===== config.mk =====
export PLATFORM = asap7
export DESIGN_NAME = servo_pulse_sequencer
export DESIGN_NICKNAME = d
export VERILOG_FILES = /design/src/rtl/servo_pkg.sv /design/src/rtl/us_tick_gen.sv /design/src/rtl/servo_pulse_sequencer.sv
export SDC_FILE = /design/constraint.sdc
export NUM_CORES = 1
export LEC_CHECK = 0
export BUFFER_PORTS_ARGS = -buffer_cell BUFx2_ASAP7_75t_R
export CELL_PAD_IN_SITES_DETAIL_PLACEMENT = 0
export CELL_PAD_IN_SITES_GLOBAL_PLACEMENT = 1
export CORE_AREA = 2 2 16.9 17.1
export CORNER = BC
export CTS_CLUSTER_SIZE = 24
export DETAILED_ROUTE_END_ITERATION = 8
export DIE_AREA = 0 0 18.9 19.1
export GPL_TIMING_DRIVEN = 1
export PLACE_DENSITY = 0.67
export SKIP_LAST_GASP = 1
export SLEW_MARGIN = 20
export SYNTH_ARGS = -nofsm -noshare
export SYNTH_HDL_FRONTEND = slang
export SYNTH_SLANG_ARGS = --single-unit

===== constraint.sdc =====
# times in ps, capacitances in fF
create_clock -name clk -period 360 [get_ports clk]
set_clock_uncertainty 10 [all_clocks]
set_input_delay 54 -clock clk [delete_from_list [all_inputs] [get_ports clk]]
set_output_delay 54 -clock clk [all_outputs]
set_load 2 [all_outputs]

===== src/rtl/servo_pkg.sv =====
// Shared types, default timing constants and pulse-width helpers for servo channels.
// Kept channel-agnostic so a second (pan) servo can reuse clamp/slew unchanged.
package servo_pkg;

    typedef enum logic [1:0] {
        StIdle,
        StLoad,
        StHigh,
        StLow
    } servo_state_e;

    localparam int unsigned TICK_DIV_DEF  = 100;
    localparam int unsigned FRAME_US_DEF  = 20000;
    localparam int unsigned PULSE_MIN_DEF = 1000;
    localparam int unsigned PULSE_MAX_DEF = 2000;
    localparam int unsigned PULSE_CTR_DEF = 1500;
    localparam int unsigned SLEW_STEP_DEF = 20;

    localparam int unsigned US_W  = 11;
    localparam int unsigned CNT_W = 15;

    function automatic logic [US_W-1:0] clamp_us(
        input logic [US_W-1:0] val,
        input logic [US_W-1:0] lo,
        input logic [US_W-1:0] hi
    );
        if (val < lo) begin
            return lo;
        end
        if (val > hi) begin
            return hi;
        end
        return val;
    endfunction

    // One extra bit of headroom so cur+step never wraps; result re-clamped to the window.
    function automatic logic [US_W-1:0] slew_us(
        input logic [US_W-1:0] cur,
        input logic [US_W-1:0] tgt,
        input logic [US_W-1:0] step,
        input logic [US_W-1:0] lo,
        input logic [US_W-1:0] hi
    );
        logic [US_W:0] c;
        logic [US_W:0] t;
        logic [US_W:0] s;
        logic [US_W:0] r;
        c = {1'b0, cur};
        t = {1'b0, tgt};
        s = {1'b0, step};
        if (t > c + s) begin
            r = c + s;
        end else if (t + s < c) begin
            r = c - s;
        end else begin
            r = t;
        end
        if (r < {1'b0, lo}) begin
            r = {1'b0, lo};
        end else if (r > {1'b0, hi}) begin
            r = {1'b0, hi};
        end
        return r[US_W-1:0];
    endfunction

endpackage


===== src/rtl/us_tick_gen.sv =====
// Microsecond prescaler: emits a 1-clk tick every TICK_DIV clocks, restarted by clr.
module us_tick_gen #(
    parameter int unsigned TICK_DIV = 100
) (
    input  logic clk,
    input  logic rst,
    input  logic clr,
    output logic tick
);

    localparam int unsigned W = (TICK_DIV > 1) ? $clog2(TICK_DIV) : 1;
    localparam logic [W-1:0] LAST = W'(TICK_DIV - 1);

    logic [W-1:0] cnt_q;

    always_ff @(posedge clk) begin
        if (!rst) begin
            cnt_q <= '0;
        end else if (clr || (cnt_q == LAST)) begin
            cnt_q <= '0;
        end else begin
            cnt_q <= cnt_q + W'(1);
        end
    end

    assign tick = !clr && (cnt_q == LAST);

endmodule


===== src/rtl/servo_pulse_sequencer.sv =====
// Servo frame scheduler: clamps incoming samples, slew-limits once per frame in LOAD,
// then drives one PWM pulse of pulse_cur microseconds per FRAME_US frame.
module servo_pulse_sequencer
    import servo_pkg::*;
#(
    parameter int unsigned TICK_DIV  = TICK_DIV_DEF,
    parameter int unsigned FRAME_US  = FRAME_US_DEF,
    parameter int unsigned PULSE_MIN = PULSE_MIN_DEF,
    parameter int unsigned PULSE_MAX = PULSE_MAX_DEF,
    parameter int unsigned PULSE_CTR = PULSE_CTR_DEF,
    parameter int unsigned SLEW_STEP = SLEW_STEP_DEF
) (
    input  logic             clk,
    input  logic             rst,
    input  logic             enable,
    input  logic [US_W-1:0]  y_val_lim,
    input  logic             val_valid,
    output logic             servo_pwm,
    output logic             frame_start,
    output logic             sample_ack,
    output logic [US_W-1:0]  pulse_cur
);

    localparam logic [US_W-1:0]  P_MIN   = US_W'(PULSE_MIN);
    localparam logic [US_W-1:0]  P_MAX   = US_W'(PULSE_MAX);
    localparam logic [US_W-1:0]  P_CTR   = US_W'(PULSE_CTR);
    localparam logic [US_W-1:0]  P_STEP  = US_W'(SLEW_STEP);
    localparam logic [CNT_W-1:0] LAST_US = CNT_W'(FRAME_US - 1);

    servo_state_e     state_q;
    logic [CNT_W-1:0] us_q;
    logic [US_W-1:0]  target_q;
    logic [US_W-1:0]  pulse_q;
    logic             pwm_q;
    logic             fs_q;
    logic             ack_q;

    logic             tick;
    logic             tick_clr;
    logic [CNT_W-1:0] pulse_last;

    assign tick_clr   = (state_q == StIdle) || (state_q == StLoad);
    assign pulse_last = {{(CNT_W - US_W){1'b0}}, pulse_q} - CNT_W'(1);

    us_tick_gen #(
        .TICK_DIV(TICK_DIV)
    ) u_tick (
        .clk (clk),
        .rst (rst),
        .clr (tick_clr),
        .tick(tick)
    );

    always_ff @(posedge clk) begin
        if (!rst) begin
            state_q  <= StIdle;
            us_q     <= '0;
            target_q <= P_CTR;
            pulse_q  <= P_CTR;
            pwm_q    <= 1'b0;
            fs_q     <= 1'b0;
            ack_q    <= 1'b0;
        end else begin
            ack_q <= val_valid;
            fs_q  <= 1'b0;
            // Capture in every state; in LOAD the slew below still sees the old target.
            if (val_valid) begin
                target_q <= clamp_us(y_val_lim, P_MIN, P_MAX);
            end

            unique case (state_q)
                StIdle: begin
                    us_q  <= '0;
                    pwm_q <= 1'b0;
                    if (enable) begin
                        state_q <= StLoad;
                        fs_q    <= 1'b1;
                    end
                end
                StLoad: begin
                    pulse_q <= slew_us(pulse_q, target_q, P_STEP, P_MIN, P_MAX);
                    us_q    <= '0;
                    pwm_q   <= 1'b1;
                    state_q <= StHigh;
                end
                StHigh: begin
                    if (tick) begin
                        us_q <= us_q + CNT_W'(1);
                        if (us_q == pulse_last) begin
                            pwm_q   <= 1'b0;
                            state_q <= StLow;
                        end
                    end
                end
                StLow: begin
                    if (tick) begin
                        if (us_q == LAST_US) begin
                            // enable only matters at frame end, never truncating a frame.
                            us_q <= '0;
                            if (enable) begin
                                state_q <= StLoad;
                                fs_q    <= 1'b1;
                            end else begin
                                state_q <= StIdle;
                            end
                        end else begin
                            us_q <= us_q + CNT_W'(1);
                        end
                    end
                end
                default: begin
                    state_q <= StIdle;
                    pwm_q   <= 1'b0;
                end
            endcase
        end
    end

    assign servo_pwm   = pwm_q;
    assign frame_start = fs_q;
    assign sample_ack  = ack_q;
    assign pulse_cur   = pulse_q;

endmodule


# == Word level (Yosys, flattened, before mapping) ==
# Cells that the tools add are included.
# word_totals
reg_bits,49
word_cells,78
# op_classes
n_addsub,6
order_cmp,6
n_eq_ne,11
n_mux,35
n_bitwise,1
n_reduce_logical,11
# op_table
op,n
11-bit 2-to-1 mux,6
12-bit 2-to-1 mux,4
15-bit 2-to-1 mux,3
15-bit case mux with 3 select lines,1
"11-bit by 5-bit adder with 12-bit output, second input constant",2
"15-bit by 1-bit adder with 15-bit output, second input constant",1
15-bit equality test,1
"15-bit equality test, second input constant",1
1-bit 2-to-1 mux,13
11-bit by 12-bit > comparator with 1-bit output,1
"12-bit by 11-bit > comparator with 1-bit output, second input constant",1
"12-bit by 10-bit less-than comparator with 1-bit output, second input constant",1
12-bit by 11-bit less-than comparator with 1-bit output,1
"11-bit by 1-bit subtractor with 12-bit output, second input constant",1
"11-bit by 5-bit subtractor with 12-bit output, second input constant",1
"11-bit > comparator, second input constant",1
"11-bit by 10-bit less-than comparator with 1-bit output, second input constant",1
2-bit 2-to-1 mux,5
"2-bit != test, second input constant",5
2-bit case mux with 4 select lines,1
"7-bit by 1-bit adder with 7-bit output, second input constant",1
"7-bit equality test, second input constant",1
5-bit AND reduction,1
"2-bit equality test, second input constant",2
12 further kinds,14

# == Logic depth before layout (Yosys ltp) ==
# Gate-level depths: netlist of run 1.
# depth
word_depth,9
ltp_mapped,15
mapped_depth_nobuf,11

# == Hierarchy ==
# From an unflattened synthesis of run 1, not the netlist that was laid out.
# unflattened
cells_unflattened,554
area_unflattened_um2,64.429
# modules_own_cells
module,n_inst,cells_each,area_per_inst_um2
servo_pulse_sequencer,1,523,59.997
us_tick_gen,1,31,4.432

# == Least setup slack after synthesis of run 1 ==
# Ideal clock, no wire load.
# synth_path
kind,register to register
from,reg target_q[8]
to,reg pulse_q[4] (netlist: pulse_cur[4])
setup_time_ps,15.4
arrival_ps,337.4
required_ps,334.6
path_slack_ps,-2.8
path_stages_with_launch,14
n_path_buf,2
path_cell_list,DFFHQNx1 -> BUFx6f -> OR4x1 -> OR4x1 -> AO21x1 -> AND4x2 -> OA211x2 -> OR2x6 -> BUFx12f -> OAI22x1 -> AOI221x1 -> OA31x2 -> NOR2x2 -> AO221x1
# synth_via
elab_chain_cells,9
# synth_rtl
item,line,rtl
"start, declared",servo_pulse_sequencer.sv:32,logic [US_W-1:0] target_q;
"start signal, assigned",servo_pulse_sequencer.sv:68,"target_q <= clamp_us(y_val_lim, P_MIN, P_MAX);"
11-bit by 5-bit adder with 12-bit output,servo_pkg.sv:53,end else if (t + s < c) begin
12-bit by 11-bit less-than comparator with 1-bit output,servo_pkg.sv:53,
12-bit 2-to-1 mux,servo_pkg.sv:53,
12-bit 2-to-1 mux *,servo_pkg.sv:51,if (t > c + s) begin
12-bit 2-to-1 mux *,servo_pulse_sequencer.sv:71,unique case (state_q)
12-bit 2-to-1 mux *,servo_pulse_sequencer.sv:55,if (!rst) begin
12-bit by 11-bit > comparator with 1-bit output,servo_pkg.sv:60,"end else if (r > {1'b0, hi}) begin"
11-bit 2-to-1 mux,servo_pkg.sv:60,
11-bit 2-to-1 mux *,servo_pkg.sv:58,"if (r < {1'b0, lo}) begin"
"end signal, assigned",servo_pulse_sequencer.sv:81,"pulse_q <= slew_us(pulse_q, target_q, P_STEP, P_MIN, P_MAX);"
"end, declared",servo_pulse_sequencer.sv:33,logic [US_W-1:0] pulse_q;
# Every way passes the cells marked *; elsewhere a longest branch is shown, timed or not. The select of a mux whose other input is x is not followed.
# A chain may end at the register's enable or synchronous reset.

# == Worst setup path in the final report of run 1 ==
# layout_path
from,reg target_q[7]
to,reg pulse_q[3] (netlist: pulse_cur[3])
# The elaborated chain is that of the path after synthesis.

==> flow_metrics.tcl, run 1 <==
set metrics [dict create \
    rsz0062_at_grt "true" \
    synth_area_um2 65.1 \
    totalPowerFinal_mw 0.806 \
    ant_nets 0 \
    dr_total_vias 5165 \
    synth.avg_cell_area_um2 0.119 \
    setup_viol 0 \
    fmax_ghz 2.82 \
    cts_buffers 5 \
    ys_seq_elements 49 \
    antennaDiodeCount 0 \
    min_period_over_period_pct 98.5 \
    clockBufferDepth 2 \
    ys_top_cells_by_area "DFFHQNx1, XNOR2x2, AO21x1, NAND2x1, AND3x1" \
    power_density_nw_per_um2 10800 \
    cts_htree_levels 2 \
    drc 0 \
    holdWs_ps 11.1 \
    hold_path.class "in -> reg" \
    die_w_um 18.9 \
    core_um2 220 \
    port_buffers 28 \
    grt_max_degree 25 \
    cts_tree "built" \
    status "finished clean" \
    required_ps 386 \
    synth_fp_nets 562 \
    first_pass_iters 4 \
    final_nets 629 \
    initial_utilization_pct 29.6 \
    rows 55 \
    crit_arrival_ps 380 \
    crit_fanout 13 \
    fin_cells 725 \
    yosysSeqAreaShare_pct 22.0 \
    clock-sinks 49 \
    hold_violations 0 \
    post-dp-hpwl_mm 1.25 \
    worstMarginPinSlew_ps 90.9 \
    ir_drop_mv 2.77 \
    relSlewSlack_pct 71.6 \
    clk_latency_ps 46 \
    drtIter0Drc 101 \
    avgViaCountPerCell 7.12 \
    area_growth_pct 14.2 \
    dp_slack_ps -7.46 \
    cts_hold_buf 0 \
    drt-total-wl_mm 1.53 \
    async_flop_share_pct 0 \
    rrSetupSlack_ps 5 \
    setup_ws_ps 5.26 \
    place_congestion 0.604 \
    grt_first_pass_wirelength_mm 2.37 \
    die_h_um 19.1 \
    ys_warn_count 1 \
    wl_per_cell_um 2.10 \
    maxCapViolCount 0 \
    io_pins 29 \
    finalCriticalPeriod_ps 355 \
    dp.cells 710 \
    root_buffer "BUFx4" \
    synth_top_area_share_pct 22.0 \
    die-area_um2 361 \
    ys.flop_type "DFFHQNx1" \
    critPathLaunchType "register" \
    p_leak_nw 51.9 \
    track_usage_pct 4.95 \
    grt_pass1_vias 4833 \
    clkTransAtPathRegs_ps 22 \
    drive_gt1_share_pct 43.4 \
    synthCells 547 \
    overflow 0 \
    yosysTopAreaCell "DFFHQNx1" \
    criticalPathCategory "reg -> reg" \
    crit_path_end_kind "register" \
    synth_cell_types 47 \
    slew_violations 0 \
]
stage by stage:
step / TNS [ps] / cell area, um2 / utilization (%)
global route: -17.3 / 74.3 / 33.8
floorplan: -1.13 / 65.1 / -
CTS: 0 / 73.6 / 33.5
detailed placement: -27.6 / 72.6 / 33.0
global placement: -17.0 / 72.6 / 33.0
finish: 0 / 74.3 / 33.8
repair_timing:
action	4_1_cts	5_1_grt
setup endpoints to repair	6	6
endpoints found under the hold margin	0	0
gates cloned	0	1
pin swaps	1	8
setup buffers	0	6
resized for setup	2	5
path summary, 6_finish.rpt:
check                                  start                    endpoint  cells after the start
setup / recovery    target_q[7]$_SDFFE_PN1P_   pulse_cur[3]$_SDFFE_PN1P_                     12
hold / removal                  y_val_lim[4]    target_q[4]$_SDFFE_PN1P_                      3
setup reg to reg    target_q[7]$_SDFFE_PN1P_   pulse_cur[3]$_SDFFE_PN1P_                     12
hold reg to reg   u_tick.cnt_q[2]$_SDFF_PP0_  u_tick.cnt_q[2]$_SDFF_PP0_                      2
synth_stat cells, types with 2 or more instances:
cell type,n
OA21x2,30
AOI221x1,3
OAI21x1,14
OA22x2,4
BUFx4f,2
OR4x1,7
NOR3x1,4
INVx1,42
AO21x1,42
BUFx2,28
NAND3x1,2
AND2x2,34
OR2x2,16
AO32x1,3
DFFHQNx1,49
INVx2,2
AO221x1,7
XOR2x2,15
AO22x1,3
AOI21x1,11
OA222x2,2
OR5x1,5
AND3x1,39
OA211x2,18
AOI22x1,2
MAJx2,3
AO31x2,2
AOI211x1,7
AND5x1,4
AND4x1,12
BUFx3,2
NOR2x1,29
NAND2x1,40
OA31x2,2
OR3x1,22
XNOR2x2,23
BUFx6f,5
OAI22x1,3
routing by layer:
metal / track usage [%] / vias up / wire length (um)
M7: 0 / - / 0
M6: 0 / 0 / 0
M5: 1.23 / 0 / 51
M4: 1.04 / 36 / 96
M3: 10.9 / 213 / 798
M2: 10.6 / 2845 / 578
M1: - / 2071 / -
report_power, final:
| group | total (mW) | switching, mW | internal, mW |
|---|---|---|---|
| clock | 0.130 | 0.0715 | 0.0585 |
| sequential | 0.228 | 0.0114 | 0.217 |
| combinational | 0.448 | 0.221 | 0.227 |
logic make-up after synthesis:
logic type / share of synthesized area [%]
AOI/OAI and AO/OA: 28.9
xor gates and xnor gates: 9.36
adders and majority gates: 0.605
buffers and inverters: 8.29
DFF: 22.0
and+or+nand+nor: 30.9
cell type report:
type                    count  area (um2)
clock buffers               7       0.816
clock inverters             1       0.117
fillers                  1062         145
inverters                  44        1.95
multi-input cells         417        45.6
flip-flops and latches     49        14.3
well taps                 110        3.21
repair buffers             97        8.37
cells in the final DEF, fill, tap and decap left out, drive strengths merged, types with 2 or more instances in the layout:
cell type and instances:
OR3 22, AOI22 2, BUF 104, AOI211 7, XOR2 15, NOR2 30, NAND3 2, AOI221 3
NOR3 4, AO22 3, AO32 3, MAJ 3, OR2 17, AND2 34, OA31 2, OA222 2
AO21 44, OA21 30, AO221 7, INV 45, AND5 4, OA211 18, OR5 5, OAI22 3
XNOR2 23, NAND2 40, OR4 7, DFFHQN 49, AOI21 11, AND4 13, AND3 39, OAI21 14
OA22 4, AO31 2
worst max-delay path, cell delays in order, from the launching register on:
cell	delay, ps
DFFHQNx1	52
OR4x1	42
OR4x1	33
AO21x1	19
AND4x2	16
OA211x2	29
OR2x6	25
NAND3x1	17
AND3x2	28
AO211x2	25
BUFx3	14
AOI211x1	16
OAI21x1	13
sequential cells by signal (all words and copies together), names as in the netlist:
name	count
target_q	11
servo_pwm	1
frame_start	1
sample_ack	1
u_tick.cnt_q	7
us_q	15
state_q	2
pulse_cur	11
No activity file was read; power rests on OpenSTA's default activity.
==> inputs of run 2 (changes only) <==
--- a/config.mk
+++ b/config.mk
@@ -14,7 +14,7 @@
 export DETAILED_ROUTE_END_ITERATION = 8
 export DIE_AREA = 0 0 18.9 19.1
 export GPL_TIMING_DRIVEN = 1
-export PLACE_DENSITY = 0.67
+export PLACE_DENSITY = 0.65
 export SKIP_LAST_GASP = 1
 export SLEW_MARGIN = 20
 export SYNTH_ARGS = -nofsm -noshare
==> run 2 against run 1 <==
- non-clock buffer count grew 3
- clock power up 3%
- clock-buffer cell count shrank 1
- worst hold slack got worse by 1.9 ps
- global-route usage is 0.19 points higher
- critical path depth unchanged
- highest routed layer unchanged
==> flow_metrics.tcl, run 2 (same netlist as run 1, synthesis figures left out) <==
set metrics [dict create \
    status "finished clean" \
    regMostFlops "us_q" \
    first_pass_iters 4 \
    register_area_um2 14.3 \
    fin_area_um2 75.0 \
    drive_gt1_share_pct 43.9 \
    fmax_ghz 2.83 \
    core_um2 220 \
    clock-sinks 49 \
    fin_cells 728 \
    cts_hold_buf 0 \
    dpl_cell_area_um2 72.9 \
    drt-total-wl_mm 1.59 \
    rsz0062_at_grt "true" \
    timing.rr.start "pulse_cur[8]$_SDFFE_PN1P_" \
    worstPathCellList "OR4x1, OA211x2, OR5x1, AO21x1, OR5x1, AO21x2, BUFx3, AO21x1, AND3x4, OA31x2, AOI211x1, OA21x2" \
    cts_htree_levels 2 \
    power_density_nw_per_um2 11000 \
    fin_setup_tns_ps 0 \
    cts_buffers 5 \
    die_w_um 18.9 \
    setup_ws_ps 6.65 \
    slew_violations 0 \
    multiInputGateArea_um2 45.7 \
    io_pins 29 \
    finalCriticalPeriod_ps 353 \
    worstMarginPinSlew_ps 87.9 \
    final_nets 632 \
    die-area_um2 361 \
    cp_slowest_cell "DFFHQNx1" \
    rrSetupSlack_ps 7 \
    clkTransAtPathRegs_ps 24 \
    drc 0 \
    die_h_um 19.1 \
    min_path_cells 3 \
    largest_register_ffs 15 \
    avgViaCountPerCell 7.27 \
    netSwitchingPower_mw 0.316 \
    fill_cells 1066 \
    crit_fanout 5 \
    critPathLaunchType "register" \
    area_growth_pct 15.2 \
    track_usage_pct 5.15 \
    crit_path_max_incr_delay_ps 50 \
    p_seq_share_pct 27.6 \
    post-dp-hpwl_mm 1.27 \
    clkPwrFrac_pct 16.2 \
    criticalPathCategory "reg -> reg" \
    critPathBufInv 1 \
    final_cell_mix "BUFx3, DFFHQNx1, AO21x1" \
    worstSetupStartpoint "pulse_cur[8]$_SDFFE_PN1P_" \
    final_common_cell "BUFx3" \
    overflow 0 \
    pwr-share-comb_pct 56.2 \
    endpoint "pulse_cur[0]$_SDFFE_PN0P_" \
    root_buffer "BUFx4" \
    place_congestion 0.573 \
    grt_first_pass_wirelength_mm 2.44 \
    clockBufferDepth 2 \
    port_buffers 28 \
    cp_num_cells 12 \
    ir_drop_mv 3.23 \
    crit_path_end_kind "register" \
    drtIter0Drc 121 \
    grt_max_degree 24 \
    crit_arrival_ps 384 \
    hold_violations 0 \
    clk_latency_ps 46 \
    wl_per_cell_um 2.18 \
    grt_pass1_vias 4870 \
    r2r_end "pulse_cur[0]$_SDFFE_PN0P_" \
    cts_tree "built" \
    antennaDiodeCount 0 \
    initial_utilization_pct 29.6 \
    crit_family "compound AO/OA/AOI/OAI gates" \
    relSlewSlack_pct 72.5 \
    switching_share_pct 38.2 \
    min_period_over_period_pct 98.2 \
    intPower_mw 0.511 \
    r2r_cells 12 \
    setup_viol 0 \
    dp_slack_ps -7.90 \
    maxCapViolCount 0 \
    hold_path.class "in -> reg" \
    dr_total_vias 5294 \
    dp.cells 712 \
    ant_nets 0 \
    p_leak_nw 52.3 \
    rows 55 \
    required_ps 391 \
]
## run 2: worst min path at each step
| stage | startpoint | to | slack (ps) |
|---|---|---|---|
| floorplan | u_tick.cnt_q[5]$_SDFF_PP0_ | u_tick.cnt_q[5]$_SDFF_PP0_ | 36 |
| global placement | u_tick.cnt_q[5]$_SDFF_PP0_ | u_tick.cnt_q[5]$_SDFF_PP0_ | 37 |
| detailed placement | u_tick.cnt_q[5]$_SDFF_PP0_ | u_tick.cnt_q[5]$_SDFF_PP0_ | 37 |
| CTS | y_val_lim[4] | target_q[4]$_SDFFE_PN1P_ | 9 |
| global route | y_val_lim[4] | target_q[4]$_SDFFE_PN1P_ | 8 |
| finish | y_val_lim[4] | target_q[4]$_SDFFE_PN1P_ | 9 |
## run 2: routing by layer
layer	share of wire (%)	track usage, %	vias up	wire length, um
M1	-	-	2077	-
M2	38	11.1	2948	608
M3	53	11.4	237	837
M4	6.2	0.970	32	99
M5	2.6	1.10	0	42
M6	0	0	0	0
M7	0	0	-	0
## run 2: layout make-up
type / count / area share (%)
multi-input combinational: 417 / 60.9
sequential: 49 / 19.1
timing repair buffer: 100 / 11.6
tap: 110 / 4.28
inverter: 44 / 2.62
clock buffer: 6 / 0.991
clock inverter: 2 / 0.525
## run 2: power groups by stage
stage / Sequential [mW] / Clock, mW / Combinational (mW)
detailed placement: 0.237 / 0 / 0.432
floorplan: 0.231 / 0 / 0.353
global route: 0.229 / 0.141 / 0.481
CTS: 0.228 / 0.135 / 0.440
global placement: 0.237 / 0 / 0.430
finish: 0.228 / 0.134 / 0.465
## run 2: what timing repair did
item	CTS	global route
cloned	1	0
endpoints found under the setup margin	5	6
pin swaps	2	15
resized for setup	1	7
setup buffers	2	5
## run 2: metrics by stage
stage / utilization, % / total power, mW / hold slack (ps)
after detailed placement: 33.2 / 0.669 / 37.0
after CTS: 33.8 / 0.803 / 9.21
after floorplan: - / 0.584 / 35.5
after global routing: 34.1 / 0.850 / 8.46
final: 34.1 / 0.827 / 9.18
after global placement: 33.2 / 0.666 / 36.9
## run 2: worst register-to-register path: stages, from the launching register on
cell	delay (ps)
DFFHQNx1	50
OR4x1	32
OA211x2	23
OR5x1	40
AO21x1	19
OR5x1	32
AO21x2	28
BUFx3	17
AO21x1	17
AND3x4	21
OA31x2	27
AOI211x1	13
OA21x2	18
==> inputs of run 3 (changes only) <==
--- a/config.mk
+++ b/config.mk
@@ -5,18 +5,19 @@
 export SDC_FILE = /design/constraint.sdc
 export NUM_CORES = 1
 export LEC_CHECK = 0
+export ABC_AREA = 1
 export BUFFER_PORTS_ARGS = -buffer_cell BUFx2_ASAP7_75t_R
 export CELL_PAD_IN_SITES_DETAIL_PLACEMENT = 0
 export CELL_PAD_IN_SITES_GLOBAL_PLACEMENT = 1
-export CORE_AREA = 2 2 16.9 17.1
+export CORE_AREA = 2 2 17.3 17.5
 export CORNER = BC
+export CTS_BUF_LIST = BUFx8_ASAP7_75t_R BUFx16f_ASAP7_75t_R
 export CTS_CLUSTER_SIZE = 24
 export DETAILED_ROUTE_END_ITERATION = 8
-export DIE_AREA = 0 0 18.9 19.1
+export DIE_AREA = 0 0 19.3 19.5
 export GPL_TIMING_DRIVEN = 1
-export PLACE_DENSITY = 0.65
+export PLACE_DENSITY = 0.66
 export SKIP_LAST_GASP = 1
-export SLEW_MARGIN = 20
 export SYNTH_ARGS = -nofsm -noshare
 export SYNTH_HDL_FRONTEND = slang
 export SYNTH_SLANG_ARGS = --single-unit
==> run 3 against run 2 <==
- wire length decreased by 9.5%
- sequential share of layout area decreased by 0.48 points
- maximum frequency increased by 2.3%
- worst hold slack improved by 13 ps
- combinational power increased to 2.8 times the previous value
- critical path type unchanged
- largest cell class unchanged
- largest power group unchanged
- highest routed layer unchanged
==> flow_metrics.tcl, run 3 <==
set metrics [dict create \
    fin_area_um2 76.9 \
    io_pins 29 \
    root_buffer "BUFx8" \
    power_density_nw_per_um2 22000 \
    final_common_cell "INVx1" \
    grtUsagem4_pct 0.982 \
    largest_register_ffs 15 \
    overflow 0 \
    final_nets 681 \
    r2r_end "pulse_cur[3]$_SDFFE_PN1P_" \
    final_cell_mix "INVx1, NAND2x1, NOR2x1" \
    synth_most_common_cell "INVx1" \
    use_m2_pct 10.7 \
    fin_cells 779 \
    grt_pass1_vias 4619 \
    avgViaCountPerCell 6.38 \
    place_congestion 0.578 \
    initial_utilization_pct 29.9 \
    busiest_layer "M2" \
    worstPathCellList "OAI21x1, BUFx3, INVx3, NOR2x2, INVx1, NAND2x1, NAND2x1, NAND2x1, NAND3x1, AOI21x1, BUFx3, NOR3x1, OAI21x1, NAND2x1, NAND2x1, NOR2x1, NAND2x1, AND2x2, OAI21x1, NAND2x2" \
    async_flop_share_pct 0 \
    min_path_cells 3 \
    synth_top_area_share_pct 20.7 \
    totalPowerFinal_mw 1.69 \
    criticalPathCategory "reg -> reg" \
    drtIter0Drc 71 \
    yosysSeqAreaShare_pct 20.7 \
    min_period_over_period_pct 95.9 \
    ant_nets 0 \
    fin_setup_tns_ps 0 \
    cts_htree_levels 2 \
    slew_violations 0 \
    first_pass_iters 4 \
    required_ps 381 \
    ir_drop_mv 7.35 \
    ys_warn_count 1 \
    die_h_um 19.5 \
    die_w_um 19.3 \
    synth_fp_nets 631 \
    ys_top_cells_by_area "DFFHQNx1, NAND2x1, NOR2x1, XOR2x2, OAI21x1" \
    drt-total-wl_mm 1.44 \
    ys.flop_type "DFFHQNx1" \
    antennaDiodeCount 0 \
    cts_hold_buf 0 \
    setup_ws_ps 14.6 \
    cts_buffers 5 \
    rrSetupSlack_ps 15 \
    status "finished clean" \
    drc 0 \
    rows 56 \
    synthCells 616 \
    track_usage_pct 4.62 \
    hold_violations 0 \
    core_um2 230 \
    regMostFlops "us_q" \
    use_m3_pct 9.73 \
    worstMarginPinSlew_ps 85.2 \
    critPathLaunchType "register" \
    crit_path_end_kind "register" \
    synth.avg_cell_area_um2 0.112 \
    crit_path_max_incr_delay_ps 41 \
    area_growth_pct 11.6 \
    clock-sinks 49 \
    cp_slowest_cell "DFFHQNx1" \
    synth_area_um2 68.9 \
    relSlewSlack_pct 73.4 \
    yosysTopAreaCell "DFFHQNx1" \
    finalCriticalPeriod_ps 345 \
    grt_first_pass_wirelength_mm 2.29 \
    crit_fanout 6 \
    wl_per_cell_um 1.84 \
    synthTopCellsByCount "INVx1, NAND2x1, NOR2x1" \
    post-dp-hpwl_mm 1.22 \
    fmax_ghz 2.90 \
    crit_path_frequent_cell "NAND2x1" \
    dr_total_vias 4970 \
    dp.cells 768 \
    timing.rr.start "target_q[2]$_SDFFE_PN1P_" \
    min-delay-start "y_val_lim[9]" \
    cts_tree "built" \
    clockBufferDepth 2 \
    port_buffers 28 \
    hold_path.class "in -> reg" \
    maxCapViolCount 0 \
    ys_seq_elements 49 \
    p_leak_nw 50.4 \
    clk_latency_ps 39 \
    dp_slack_ps 6.59 \
    r2r_cells 20 \
    die-area_um2 376 \
    dpl_cell_area_um2 75.3 \
    grt_max_degree 26 \
    crit_arrival_ps 366 \
    rsz0062_at_grt "false" \
    clkTransAtPathRegs_ps 15 \
    setup_viol 0 \
    synth_cell_types 39 \
    drive_gt1_share_pct 28.6 \
    worstHoldEndpoint "target_q[9]$_SDFFE_PN0P_" \
]
==> run 3: cells by family after synthesis <==
family / after synthesis / synth area share [%]
AOI/OAI and AO/OA: 144 / 23.7
xor gates and xnor gates: 37 / 8.63
adders and majority gates: 3 / 0.571
buffers and inverters: 128 / 9.84
DFF: 49 / 20.7
and+or+nand+nor: 255 / 36.5
==> run 3: worst max-delay path by stage <==
stage	end	slack, ps	from	depth (start not counted)
after floorplan	pulse_cur[5]$_SDFFE_PN0P_	5	target_q[4]$_SDFFE_PN1P_	17
after global placement	pulse_cur[3]$_SDFFE_PN1P_	10	pulse_cur[5]$_SDFFE_PN0P_	18
after detailed placement	pulse_cur[3]$_SDFFE_PN1P_	7	pulse_cur[2]$_SDFFE_PN1P_	18
after CTS	pulse_cur[1]$_SDFFE_PN0P_	8	pulse_cur[4]$_SDFFE_PN1P_	17
after global routing	pulse_cur[3]$_SDFFE_PN1P_	0.4	target_q[2]$_SDFFE_PN1P_	20
final	pulse_cur[3]$_SDFFE_PN1P_	15	target_q[2]$_SDFFE_PN1P_	20
==> run 3: metal layers <==
metal  wire, um  part of all wire, %
M2          605                   42
M3          731                   51
M4           70                  4.9
M5           30                  2.1
M6            0                    0
M7            0                    0
==> run 3: power breakdown <==
| part | switching, mW | internal (mW) |
|---|---|---|
| clock | 0.0707 | 0.0656 |
| sequential | 0.0233 | 0.245 |
| combinational | 0.768 | 0.522 |
==> run 3: per-stage QoR <==
step | hold WS [ps] | utilization (%)
after global placement | 34.7 | 32.7
after detailed placement | 35.2 | 32.7
final | 22.0 | 33.4
after floorplan | 33.4 | -
after CTS | 21.2 | 33.1
after global routing | 20.8 | 33.4
==> run 3: area by class of cell <==
type,instances,area (um2)
repair buffers,65,5.51
multi-input cells,439,48.0
clock inverters,3,0.160
well taps,112,3.27
inverters,106,4.81
fillers,1130,153
clock buffers,5,0.875
flip-flops and latches,49,14.3
==> run 3: critical path: cells and delay by family, from the launching register on <==
kind | cells | cell delay [ps]
compound gates | 4 | 65
buf+inv | 4 | 66
flops | 1 | 41
simple gates | 12 | 151
==> run 3: timing repair <==
action / in CTS / in global routing
resized for setup: 0 / 5
endpoints found under the setup margin: 0 / 6
hold endpoints to repair: 0 / 0
setup buffers: 0 / 3
